### src/rtl/serial_subtract_ctrl_if.sv
// Operand/result and cell-side signals of the bit-serial subtract sequencer.
// The slave modport is the sequencer; the master is whoever feeds it and hosts the cell.
interface serial_subtract_ctrl_if #(
    parameter int WIDTH = 8
);
    logic             start;
    logic [WIDTH-1:0] a_in;
    logic [WIDTH-1:0] b_in;
    logic             cell_a;
    logic             cell_b;
    logic             cell_bin;
    logic             cell_d;
    logic             cell_bout;
    logic             busy;
    logic             done;
    logic [WIDTH-1:0] diff;
    logic             borrow_out;

    modport slave (
        input  start, a_in, b_in, cell_d, cell_bout,
        output cell_a, cell_b, cell_bin, busy, done, diff, borrow_out
    );

    modport master (
        output start, a_in, b_in, cell_d, cell_bout,
        input  cell_a, cell_b, cell_bin, busy, done, diff, borrow_out
    );
endinterface

### src/rtl/serial_subtract_ctrl.sv
// Bit-serial sequencer around an external full-subtractor cell: feeds operands LSB first,
// recirculates the borrow and assembles the WIDTH-bit difference.
module serial_subtract_ctrl #(
    parameter int WIDTH = 8
) (
    input  logic clk,
    input  logic rst,
    serial_subtract_ctrl_if.slave bus
);
    localparam int CW = (WIDTH > 1) ? $clog2(WIDTH) : 1;

    typedef enum logic [1:0] {
        S_IDLE  = 2'd0,
        S_SHIFT = 2'd1,
        S_DONE  = 2'd2
    } state_t;

    state_t           r_state;
    logic [WIDTH-1:0] r_a_sh;
    logic [WIDTH-1:0] r_b_sh;
    logic [WIDTH-1:0] r_w_sh;
    logic             r_borrow;
    logic [CW-1:0]    r_cnt;
    logic [WIDTH-1:0] r_diff;
    logic             r_bout;
    logic             r_busy;
    logic             r_done;

    logic [WIDTH-1:0] w_w_next;
    logic             w_last;
    logic             w_accept;

    assign w_w_next = (r_w_sh >> 1) | (WIDTH'(bus.cell_d) << (WIDTH - 1));
    assign w_last   = (r_cnt == CW'(WIDTH - 1));
    assign w_accept = bus.start && (r_state == S_IDLE || r_state == S_DONE);

    // Operand shifters shift in zeros and the borrow is cleared on the last bit,
    // so every cell input is a flop that already reads 0 outside SHIFT.
    assign bus.cell_a     = r_a_sh[0];
    assign bus.cell_b     = r_b_sh[0];
    assign bus.cell_bin   = r_borrow;
    assign bus.busy       = r_busy;
    assign bus.done       = r_done;
    assign bus.diff       = r_diff;
    assign bus.borrow_out = r_bout;

    always_ff @(posedge clk or posedge rst) begin
        if (rst) begin
            r_state  <= S_IDLE;
            r_a_sh   <= '0;
            r_b_sh   <= '0;
            r_w_sh   <= '0;
            r_borrow <= 1'b0;
            r_cnt    <= '0;
            r_diff   <= '0;
            r_bout   <= 1'b0;
            r_busy   <= 1'b0;
            r_done   <= 1'b0;
        end else begin
            r_done <= 1'b0;
            case (r_state)
                S_SHIFT: begin
                    r_a_sh <= r_a_sh >> 1;
                    r_b_sh <= r_b_sh >> 1;
                    r_w_sh <= w_w_next;
                    if (w_last) begin
                        r_diff   <= w_w_next;
                        r_bout   <= bus.cell_bout;
                        r_borrow <= 1'b0;
                        r_cnt    <= '0;
                        r_busy   <= 1'b0;
                        r_done   <= 1'b1;
                        r_state  <= S_DONE;
                    end else begin
                        r_borrow <= bus.cell_bout;
                        r_cnt    <= r_cnt + CW'(1);
                    end
                end
                default: begin
                    if (w_accept) begin
                        r_a_sh   <= bus.a_in;
                        r_b_sh   <= bus.b_in;
                        r_w_sh   <= '0;
                        r_borrow <= 1'b0;
                        r_cnt    <= '0;
                        r_busy   <= 1'b1;
                        r_state  <= S_SHIFT;
                    end else begin
                        r_state  <= S_IDLE;
                    end
                end
            endcase
        end
    end
endmodule

### src/flat_wrapper.sv
// flat-port wrapper written by rule: the top's interface ports become plain ports
module serial_subtract_ctrl_flat 
#(
    parameter int WIDTH = 8
)
  (clk, rst, bus_start, bus_a_in, bus_b_in, bus_cell_d, bus_cell_bout, bus_cell_a, bus_cell_b, bus_cell_bin, bus_busy, bus_done, bus_diff, bus_borrow_out);
  serial_subtract_ctrl_if #(.WIDTH(WIDTH)) bus_i ();
  input  logic clk;
  input  logic rst;
  input wire logic [$bits(bus_i.start)-1:0] bus_start;
  input wire logic [$bits(bus_i.a_in)-1:0] bus_a_in;
  input wire logic [$bits(bus_i.b_in)-1:0] bus_b_in;
  input wire logic [$bits(bus_i.cell_d)-1:0] bus_cell_d;
  input wire logic [$bits(bus_i.cell_bout)-1:0] bus_cell_bout;
  output wire logic [$bits(bus_i.cell_a)-1:0] bus_cell_a;
  output wire logic [$bits(bus_i.cell_b)-1:0] bus_cell_b;
  output wire logic [$bits(bus_i.cell_bin)-1:0] bus_cell_bin;
  output wire logic [$bits(bus_i.busy)-1:0] bus_busy;
  output wire logic [$bits(bus_i.done)-1:0] bus_done;
  output wire logic [$bits(bus_i.diff)-1:0] bus_diff;
  output wire logic [$bits(bus_i.borrow_out)-1:0] bus_borrow_out;
  assign bus_i.start = bus_start;
  assign bus_i.a_in = bus_a_in;
  assign bus_i.b_in = bus_b_in;
  assign bus_i.cell_d = bus_cell_d;
  assign bus_i.cell_bout = bus_cell_bout;
  assign bus_cell_a = bus_i.cell_a;
  assign bus_cell_b = bus_i.cell_b;
  assign bus_cell_bin = bus_i.cell_bin;
  assign bus_busy = bus_i.busy;
  assign bus_done = bus_i.done;
  assign bus_diff = bus_i.diff;
  assign bus_borrow_out = bus_i.borrow_out;
  serial_subtract_ctrl #(.WIDTH(WIDTH)) u_core (.clk(clk), .rst(rst), .bus(bus_i));
endmodule
### config.mk
export PLATFORM = asap7
export DESIGN_NAME = serial_subtract_ctrl_flat
export DESIGN_NICKNAME = d
export VERILOG_FILES = /design/src/rtl/serial_subtract_ctrl_if.sv /design/src/rtl/serial_subtract_ctrl.sv /design/src/flat_wrapper.sv
export SDC_FILE = /design/constraint.sdc
export NUM_CORES = 1
export LEC_CHECK = 0
export BUFFER_PORTS_ARGS = -buffer_cell BUFx2_ASAP7_75t_R
export CAP_MARGIN = 20
export CORE_ASPECT_RATIO = 0.9
export CORE_MARGIN = 2
export CORE_UTILIZATION = 60
export CORNER = TC
export CTS_BUF_LIST = BUFx16f_ASAP7_75t_R
export CTS_CLUSTER_SIZE = 24
export DETAILED_ROUTE_END_ITERATION = 6
export PLACE_DENSITY = 0.82
export SKIP_LAST_GASP = 1
export SLEW_MARGIN = 5
export SYNTH_ARGS = -nofsm -noshare
export SYNTH_HDL_FRONTEND = slang
export SYNTH_SLANG_ARGS = --single-unit
### constraint.sdc
# times in ps, capacitances in fF
create_clock -name clk -period 620 [get_ports clk]
set_clock_uncertainty 20 [all_clocks]
set_input_delay 124 -clock clk [delete_from_list [all_inputs] [get_ports clk]]
set_output_delay 124 -clock clk [all_outputs]
set_load 1 [all_outputs]
==> results of run 1 <==
[flip-flops by register name, indices dropped and copies added (netlist names)]
signal	count
u_core.bus.diff	8
u_core.bus.cell_bin	1
u_core.r_a_sh	8
u_core.r_b_sh	8
u_core.bus.done	1
u_core.bus.borrow_out	1
u_core.r_state	2
u_core.bus.busy	1
u_core.r_w_sh	7
u_core.r_cnt	3
[how the worst max path moves through the flow]
stage | start | end | depth (start not counted)
after global placement | u_core.r_state[0] | u_core.r_a_sh[5] | 3
after global routing | u_core.r_state[0] | u_core.r_b_sh[4] | 3
after detailed placement | u_core.r_state[0] | u_core.r_b_sh[4] | 3
after floorplan | bus_start | u_core.r_a_sh[0] | 4
after CTS | u_core.r_state[0] | u_core.r_cnt[2] | 3
final | u_core.r_state[0] | u_core.r_b_sh[4] | 3
[routing by layer]
layer	GRT usage, %	vias to the layer above
M2	12.45	1040
M6	0	0
M5	1.912	0
M1	-	664
M3	10.33	158
M7	0	-
M4	2.314	24
[logic make-up (layout without fill, tap and decap cells)]
family | after synthesis | after routing | share of synthesized area (%)
other | 1 | 40 | 0.1636
buffers and inverters | 48 | 79 | 9.978
AOI/OAI and AO/OA | 43 | 43 | 22.03
and+or+nand+nor | 31 | 31 | 11.12
DFF | 40 | 40 | 56.71
[power groups by stage]
stage | logic [mW] | clock network (mW) | registers (mW)
after floorplan | 0.123 | 0 | 0.144
after global placement | 0.131 | 0 | 0.153
after detailed placement | 0.135 | 0 | 0.154
after CTS | 0.136 | 0.0853 | 0.153
after global routing | 0.143 | 0.0881 | 0.155
final | 0.136 | 0.0849 | 0.153
[layout by cell type, fill, tap and decap left out, types with 5 or more instances in the layout]
cell,synthesis,routed
AND3x1,15,15
AND4x1,6,6
AO221x1,14,14
AOI21x1,7,7
BUFx16f,0,5
BUFx2,9,34
DFFASRHQNx1,40,40
INVx1,36,37
OAI22x1,6,6
TIEHIx1,1,40
[synth_stat cells (all sizes together), types with 3 or more instances]
cell	count	area share, %
AO21	3	0.98
DFFASRHQN	40	57
AND3	15	4.9
OAI22	6	3.3
INV	37	6.4
BUF	11	3.5
OA21	4	1.5
OR4	3	1.3
AO32	4	1.7
AOI21	7	3.1
AND4	6	2.3
AO221	14	7.6
[worst register-to-register path, delay by kind of cell (launching register included)]
family | cells | stage delay [ps]
buffers and inverters | 1 | 92
DFF | 1 | 120
AOI/OAI and AO/OA | 2 | 148
[stage by stage]
step                      setup slack, ps  cells
after global routing                211.2    277
final                               220.0    277
after global placement              244.7    270
after detailed placement            228.8    270
after floorplan                     354.8    202
after CTS                           228.1    277
[final cells by class]
type | instances | area, µm² | share of cell area, %
clock buffers | 5 | 1.604 | 4.852
flip-flops and latches | 40 | 15.16 | 45.88
clock inverters | 2 | 0.1021 | 0.3088
well taps | 44 | 1.283 | 3.882
inverters | 37 | 1.720 | 5.205
repair buffers | 35 | 2.566 | 7.764
multi-input cells | 74 | 8.865 | 26.82
tie cells | 40 | 1.750 | 5.293
==> flow_summary.ini, run 1 <==
[global_routing]
grt_pass1_wl_um = 830
grt_max_degree = 41
grt_remaining_overflow = 0
grt_use_total_pct = 5.520
grt_pass1_vias = 1707

[synth]
ys_warn_count = 1
ys_seq_area_share_pct = 56.71
netlist_instances = 163
synthFlopType = DFFASRHQNx1
async_flop_share_pct = 100.0
yosysUniqueCellTypes = 24
ys_seq_elements = 40
synth_area_per_cell_um2 = 0.1640
netlist_area_um2 = 26.74

[detailed_routing]
vias_per_cell = 6.809
wl_m4_um = 65
remaining_drc_errors = 0
route.top_layer_used = M5
m2_length_um = 179
drtAntennaViolNets = 0
dr.pass1.iters = 4
drtIter0Drc = 95
wirelength_um = 525
m3_length_um = 256
num_vias = 1886
drt-wirelength-per-cell_um = 1.895

[power_and_ir_drop]
p_per_area_nw_per_um2 = 11330
vdd.ir_drop.worst_mv = 3.946
power_switching_uw = 130.3
pwr-share-seq_pct = 41.0
p_int_uw = 244.0
leakage_nw = 19.60
clockPowerShare_pct = 22.7
power.total_uw = 374.3
swShare_pct = 34.81
pwr-share-comb_pct = 36.3

[timing]
final.period_utilization_pct = 64.52
setup_violations = 0
rsz0062_at_grt = false
slew_headroom_pct = 52.69
hold_slack_ps = 38.36
hold_violations = 0
post-route-min-period_ps = 400.0
max_freq_ghz = 2.500
drv_slew = 0
fin_tns_setup_ps = 0
tightest_slew_ps = 151.4

[cells_and_area]
postLayoutCellArea_um2 = 33.05
area_growth_pct = 23.61
fillers = 194
diodes = 0
final_nets = 254
fin_util_pct = 79.88
drive_gt1_share_pct = 24.46

[clock_network]
ctsResizeCount = 0
cts_root_buffer = BUFx16f
cts_tree = built
clk_latency_ps = 40
htreeDepth = 2
cts_sinks = 40
cts_hold_buf = 0
clk_pin_slew_ps = 10
cts_max_path_buffers = 2
cts_buffers = 5
cts_setup_buffers = 0

[worst_setup_path]
critPathBufInv = 1
cp-end-kind = flip-flop
worstReg2RegEnd = u_core.r_b_sh[4]
worst-r2r-cell-count = 3
r2r-start = u_core.r_state[0]
crit_path_cell_trace = INVx1 -> AOI21x1 -> AO221x1
slowest_stage = DFFASRHQNx1
setup.worst_path.start_class = flip-flop
crit_fanout = 22
path_class = reg -> reg
cpPeakStageDelay_ps = 120
path_delay_family = compound AO/OA/AOI/OAI gates
critPathArrivalTime_ps = 399
ff2ff_setup_slack_ps = 220
required_ps = 619

[worst_hold_path]
min_path_cells = 1
whs_endpoint = u_core.bus.diff[1]
worstHoldPathType = reg -> reg
hold_start = u_core.bus.diff[1]

[floorplanning]
coreArea_um2 = 41.38
die_height_um = 10.33
start_util_pct = 64.62
rows = 22
die_width_um = 11.04
dieArea_um2 = 114.0
ios = 35

[placement]
gp_congestion = 0.5542
hpwlAfterDp_um = 376.1
io_buffer_count = 34
dpl_cell_area_um2 = 31.35

[outcome]
outcome = complete, no violations

[flow_run]
drv_cap = 0
(Power assumes the default switching activity.)
==> inputs of run 2 (changes only) <==
- ABC_AREA: default -> 1
- CORE_UTILIZATION: 60 -> 57
- PLACE_DENSITY: 0.82 -> 0.78
- clock period: 620 -> 385 ps (I/O delays scaled with it)
==> run 2 against run 1 <==
  * First-iteration DRC count down 40%
  * Synthesized area up 13%
  * Cell count up 15%
  * Sequential cell count unchanged
  * Combinational power up 120%
  * Sequential share of layout area down 4.9 points
  * Non-clock buffer count up 2
  * Count of clock-buffer cells in the layout unchanged
  * Wire length down 4.8%
  * Largest power group is now combinational cells
  * Highest routed layer unchanged
==> flow_summary.ini, run 2 <==
[clock_network]
ctsResizeCount = 0
cts_setup_buffers = 0
clk_pin_slew_ps = 10
cts_root_buffer = BUFx16f
cts_buffers = 5
cts_tree = built
htreeDepth = 2
cts_sinks = 40
cts_max_path_buffers = 2
clk_latency_ps = 40
cts_hold_buf = 0

[global_routing]
grt_use_total_pct = 5.148
grt_pass1_vias = 1812
grt_remaining_overflow = 0
grt_max_degree = 41
grt_pass1_wl_um = 847

[synth]
synth_area_leaders = DFFASRHQNx1, NAND2x1, AOI22x1
ys_seq_area_share_pct = 50.02
yosys.area_share.simple_pct = 23.28
yosys.area.top_type_share_pct = 50.02
ys_seq_elements = 40
netlist_top_cells_count = INVx1, DFFASRHQNx1, NAND2x1
yosys.area_share.adder_pct = 0
synth_compound_area_share_pct = 16.50
ys_warn_count = 1
async_flop_share_pct = 100.0
netlist_instances = 194
yosys.area.top_type = DFFASRHQNx1
netlist_area_um2 = 30.31
synth_area_per_cell_um2 = 0.1562
synth_xor_area_share_pct = 0.5291
yosysUniqueCellTypes = 19
yosysMostFrequentCell = INVx1
synth_comb_area_leader = simple AND/OR/NAND/NOR gates
synthFlopType = DFFASRHQNx1

[floorplanning]
ios = 35
coreArea_um2 = 51.39
die_height_um = 10.92
die_width_um = 11.69
start_util_pct = 58.98
dieArea_um2 = 127.6
rows = 25

[worst_setup_path]
crit_fanout = 15
slowest_stage = DFFASRHQNx1
critPathArrivalTime_ps = 298
cp-end-kind = flip-flop
worstReg2RegEnd = u_core.r_b_sh[0]
cpPeakStageDelay_ps = 77
worst-r2r-cell-count = 5
setup.worst_path.start_class = flip-flop
cp-endpoint = u_core.r_b_sh[0]
crit_path_cell_trace = NAND2x2 -> INVx5 -> NOR2x2 -> NAND2x1 -> NAND2x2
cpMostUsedCell = NAND2x2
crit_start = u_core.r_state[0]
r2r-start = u_core.r_state[0]
required_ps = 385
ff2ff_setup_slack_ps = 87
path_class = reg -> reg

[timing]
setup_violations = 0
tightest_slew_ps = 134.2
fin_tns_setup_ps = 0
drv_slew = 0
post-route-min-period_ps = 298.4
max_freq_ghz = 3.352
rsz0062_at_grt = false
final.period_utilization_pct = 77.50
hold_violations = 0
slew_headroom_pct = 58.07

[detailed_routing]
vias_per_cell = 5.748
drtIter0Drc = 57
drt-wirelength-per-cell_um = 1.572
m2_length_um = 189
drtAntennaViolNets = 0
remaining_drc_errors = 0
dr.pass1.iters = 2
wl_m4_um = 46
num_vias = 1828
wirelength_um = 500
m3_length_um = 233

[cells_and_area]
layout.cells.most_common = INVx1
final_nets = 289
area_growth_pct = 22.17
drive_gt1_share_pct = 22.39
diodes = 0
layout_common_cells = INVx1, DFFASRHQNx1, TIEHIx1, BUFx2, NAND2x1

[power_and_ir_drop]
pwr-share-comb_pct = 44.8
leakage_nw = 22.07
swShare_pct = 41.53
pwr-share-seq_pct = 34.4
power_switching_uw = 276.4
vdd.ir_drop.worst_mv = 4.504
clockPowerShare_pct = 20.8
p_int_uw = 389.2
power.total_uw = 665.6
p_per_area_nw_per_um2 = 17970

[placement]
gp_congestion = 0.5432
io_buffer_count = 34
hpwlAfterDp_um = 371.1

[flow_run]
drv_cap = 0

[worst_hold_path]
worstHoldPathType = in -> reg

[outcome]
outcome = complete, no violations
==> run 2: cell types whose count changed in the layout (fill, tap and decap cells not counted), moves of 4 or more <==
cell / delta
AND4x1: -6
AO221x1: -14
OAI21x1: +10
AOI21x1: -5
NAND2x2: +11
NAND2x1: +32
NAND3x1: +11
OAI22x1: +4
AO32x1: -4
AOI22x1: +14
AND3x1: -15
INVx1: +6
==> run 2: power groups by stage <==
stage	combinational (mW)	sequential (mW)	clock (mW)
detailed placement	0.300	0.231	0
global placement	0.297	0.230	0
global route	0.316	0.232	0.144
finish	0.298	0.229	0.138
CTS	0.301	0.230	0.139
floorplan	0.274	0.222	0
==> run 2: cell type report <==
class	count	area, µm²
Multi-Input combinational cell	100	12.22
Tie cell	40	1.750
Fill cell	264	14.36
Clock buffer	5	1.604
Tap cell	50	1.458
Sequential cell	40	15.16
Inverter	44	1.983
Clock inverter	2	0.1166
Timing Repair Buffer	37	2.741
==> run 2: worst max-delay path: cells and delay by family, from the launching register on <==
| family | cells | cell delay, ps |
|---|---|---|
| flops | 1 | 77 |
| buf+inv | 1 | 34 |
| simple gates | 4 | 142 |
==> run 2: logic make-up (layout without fill, tap and decap cells) <==
kind of cell,count (synthesis),in the layout
other,1,40
DFF,40,40
buffers and inverters,53,88
AOI/OAI and AO/OA,37,37
and+or+nand+nor,62,62
xor gates and xnor gates,1,1
==> run 2: how the worst min path moves through the flow <==
stage,startpoint,end,slack (ps),depth (start not counted)
4_1_cts,bus_b_in[1],u_core.r_b_sh[1],35,3
3_3_place_gp,u_core.r_a_sh[7],u_core.r_a_sh[7],36,1
6_report,bus_b_in[1],u_core.r_b_sh[1],36,3
3_5_place_dp,u_core.r_a_sh[7],u_core.r_a_sh[7],37,1
5_1_grt,bus_b_in[1],u_core.r_b_sh[1],35,3
2_1_floorplan,u_core.r_a_sh[7],u_core.r_a_sh[7],34,1
==> run 2: metal layers <==
layer	GRT usage [%]	part of all wire, %	vias to the layer above
M7	0	0	-
M6	0	0	0
M5	2.544	6.0	0
M4	2.389	9.2	32
M3	9.200	47	83
M2	11.29	38	1006
M1	-	-	707
==> run 2: stage by stage <==
step / setup slack, ps / cell area [µm²] / cells / hold WS, ps / util [%]
2_1_floorplan: 127.9 / 32.02 / 233 / 34.03 / -
3_3_place_gp: 85.72 / 35.31 / 311 / 36.22 / 68.71
3_5_place_dp: 81.86 / 35.31 / 311 / 36.62 / 68.71
4_1_cts: 89.52 / 37.03 / 318 / 35.41 / 72.06
5_1_grt: 75.57 / 37.03 / 318 / 35.07 / 72.06
6_report: 86.64 / 37.03 / 318 / 36.11 / 72.06
==> inputs of run 3 (changes only) <==
- ABC_AREA: 1 -> 0
- CORE_UTILIZATION: 57 -> 56
- clock period: 385 -> 290 ps (I/O delays scaled with it)
==> run 3 against run 2 <==
  * Register-to-register slack worse by 57 ps
  * First-iteration DRC count is 26% higher
  * Combinational power is 13% higher
  * Cell area is 8.2% lower
  * Critical path depth is 1 lower
  * Sequential share of layout area is 3.7 points higher
==> flow_summary.ini, run 3 (synthesized netlist as in run 1, its figures left out) <==
[clock_network]
clk_pin_slew_ps = 10
cts_root_buffer = BUFx16f
cts_sinks = 40
ctsResizeCount = 0
cts_buffers = 5
cts_tree = built
htreeDepth = 2
cts_max_path_buffers = 2
cts_setup_buffers = 0
cts_hold_buf = 0
clk_latency_ps = 40

[worst_setup_path]
slowest_stage = OR3x1
crit_path_cell_trace = OR3x2 -> OR3x1 -> INVx8 -> OA21x2
critPathArrivalTime_ps = 262
required_ps = 291
path_class = reg -> reg
setup.worst_path.start_class = flip-flop
cpPeakStageDelay_ps = 74
crit_fanout = 9
cp-end-kind = flip-flop

[detailed_routing]
dr.pass1.iters = 4
drtIter0Drc = 72
wirelength_um = 517
m2_length_um = 178
drt-wirelength-per-cell_um = 1.789
num_vias = 1904
remaining_drc_errors = 0
vias_per_cell = 6.588
drtAntennaViolNets = 0
m3_length_um = 253
wl_m4_um = 58

[global_routing]
grt_max_degree = 41
grt_pass1_vias = 1749
grt_use_total_pct = 5.536
grt_pass1_wl_um = 845
grt_remaining_overflow = 0

[timing]
post-route-min-period_ps = 260.2
fin_ws_ps = 29.81
setup_violations = 0
slew_headroom_pct = 60.22
final.period_utilization_pct = 89.72
rsz0062_at_grt = false
hold_slack_ps = 24.31
fin_tns_setup_ps = 0
max_freq_ghz = 3.843
hold_violations = 0
drv_slew = 0
tightest_slew_ps = 127.3

[floorplanning]
rows = 23
dieArea_um2 = 119.1
start_util_pct = 59.96
ios = 35
coreArea_um2 = 44.60
die_width_um = 11.28
die_height_um = 10.56

[cells_and_area]
diodes = 0
final_nets = 263
stdcell_count = 289
postLayoutCellArea_um2 = 34.00
area_growth_pct = 27.15
layout_common_cells = DFFASRHQNx1, TIEHIx1, INVx1, BUFx2, AND3x1
drive_gt1_share_pct = 27.16
fin_util_pct = 76.23

[placement]
dpl_cell_area_um2 = 32.25
gp_congestion = 0.5520
dp_cells = 281
dp_slack_ps = 31.94
hpwlAfterDp_um = 390.1
io_buffer_count = 34

[worst_hold_path]
worstHoldPathType = in -> reg

[power_and_ir_drop]
power.total_uw = 825.7
leakage_nw = 20.78
vdd.ir_drop.worst_mv = 9.991
p_per_area_nw_per_um2 = 24280

[outcome]
outcome = complete, no violations

[flow_run]
drv_cap = 0
## run 3: path summary, 6_finish.rpt
| path | slack [ps] | to | cells after the start | from |
|---|---|---|---|---|
| worst min register to register | 38 | u_core.bus.diff[0] | 1 | u_core.bus.diff[0] |
| worst max-delay path | 30 | u_core.bus.diff[7] | 4 | u_core.r_cnt[0] |
| max in group asynchronous | 178 | u_core.r_w_sh[4] | 3 | rst |
| min in group asynchronous | 35 | u_core.r_b_sh[0] | 3 | rst |
| worst min-delay path | 24 | u_core.bus.cell_bin | 2 | bus_cell_bout |
| worst max register to register | 30 | u_core.bus.diff[7] | 4 | u_core.r_cnt[0] |
## run 3: cell type report
class / instances / area (µm²)
Timing Repair Buffer: 44 / 3.412
Tap cell: 46 / 1.341
Fill cell: 214 / 10.60
Multi-Input combinational cell: 74 / 8.865
Tie cell: 40 / 1.750
Sequential cell: 40 / 15.16
Inverter: 37 / 1.720
Clock inverter: 3 / 0.1458
Clock buffer: 5 / 1.604
## run 3: critical path, delay by kind of cell (launching register included)
| kind | cells | cell delay, ps |
|---|---|---|
| compound gates | 1 | 24 |
| buf+inv | 1 | 18 |
| flops | 1 | 60 |
| simple gates | 2 | 119 |
## run 3: power by group
part | switching, mW | internal (mW)
clock | 0.0625 | 0.121
sequential | 0.0405 | 0.265
combinational | 0.180 | 0.158
## run 3: layer usage
layer  global-route usage [%]  vias up  part of all wire, %
M1                          -      683                    -
M2                      11.62     1056                   34
M3                      11.02      138                   49
M4                      2.462       27                   11
M5                      1.916        0                  5.2
M6                          0        0                    0
M7                          0        -                    0
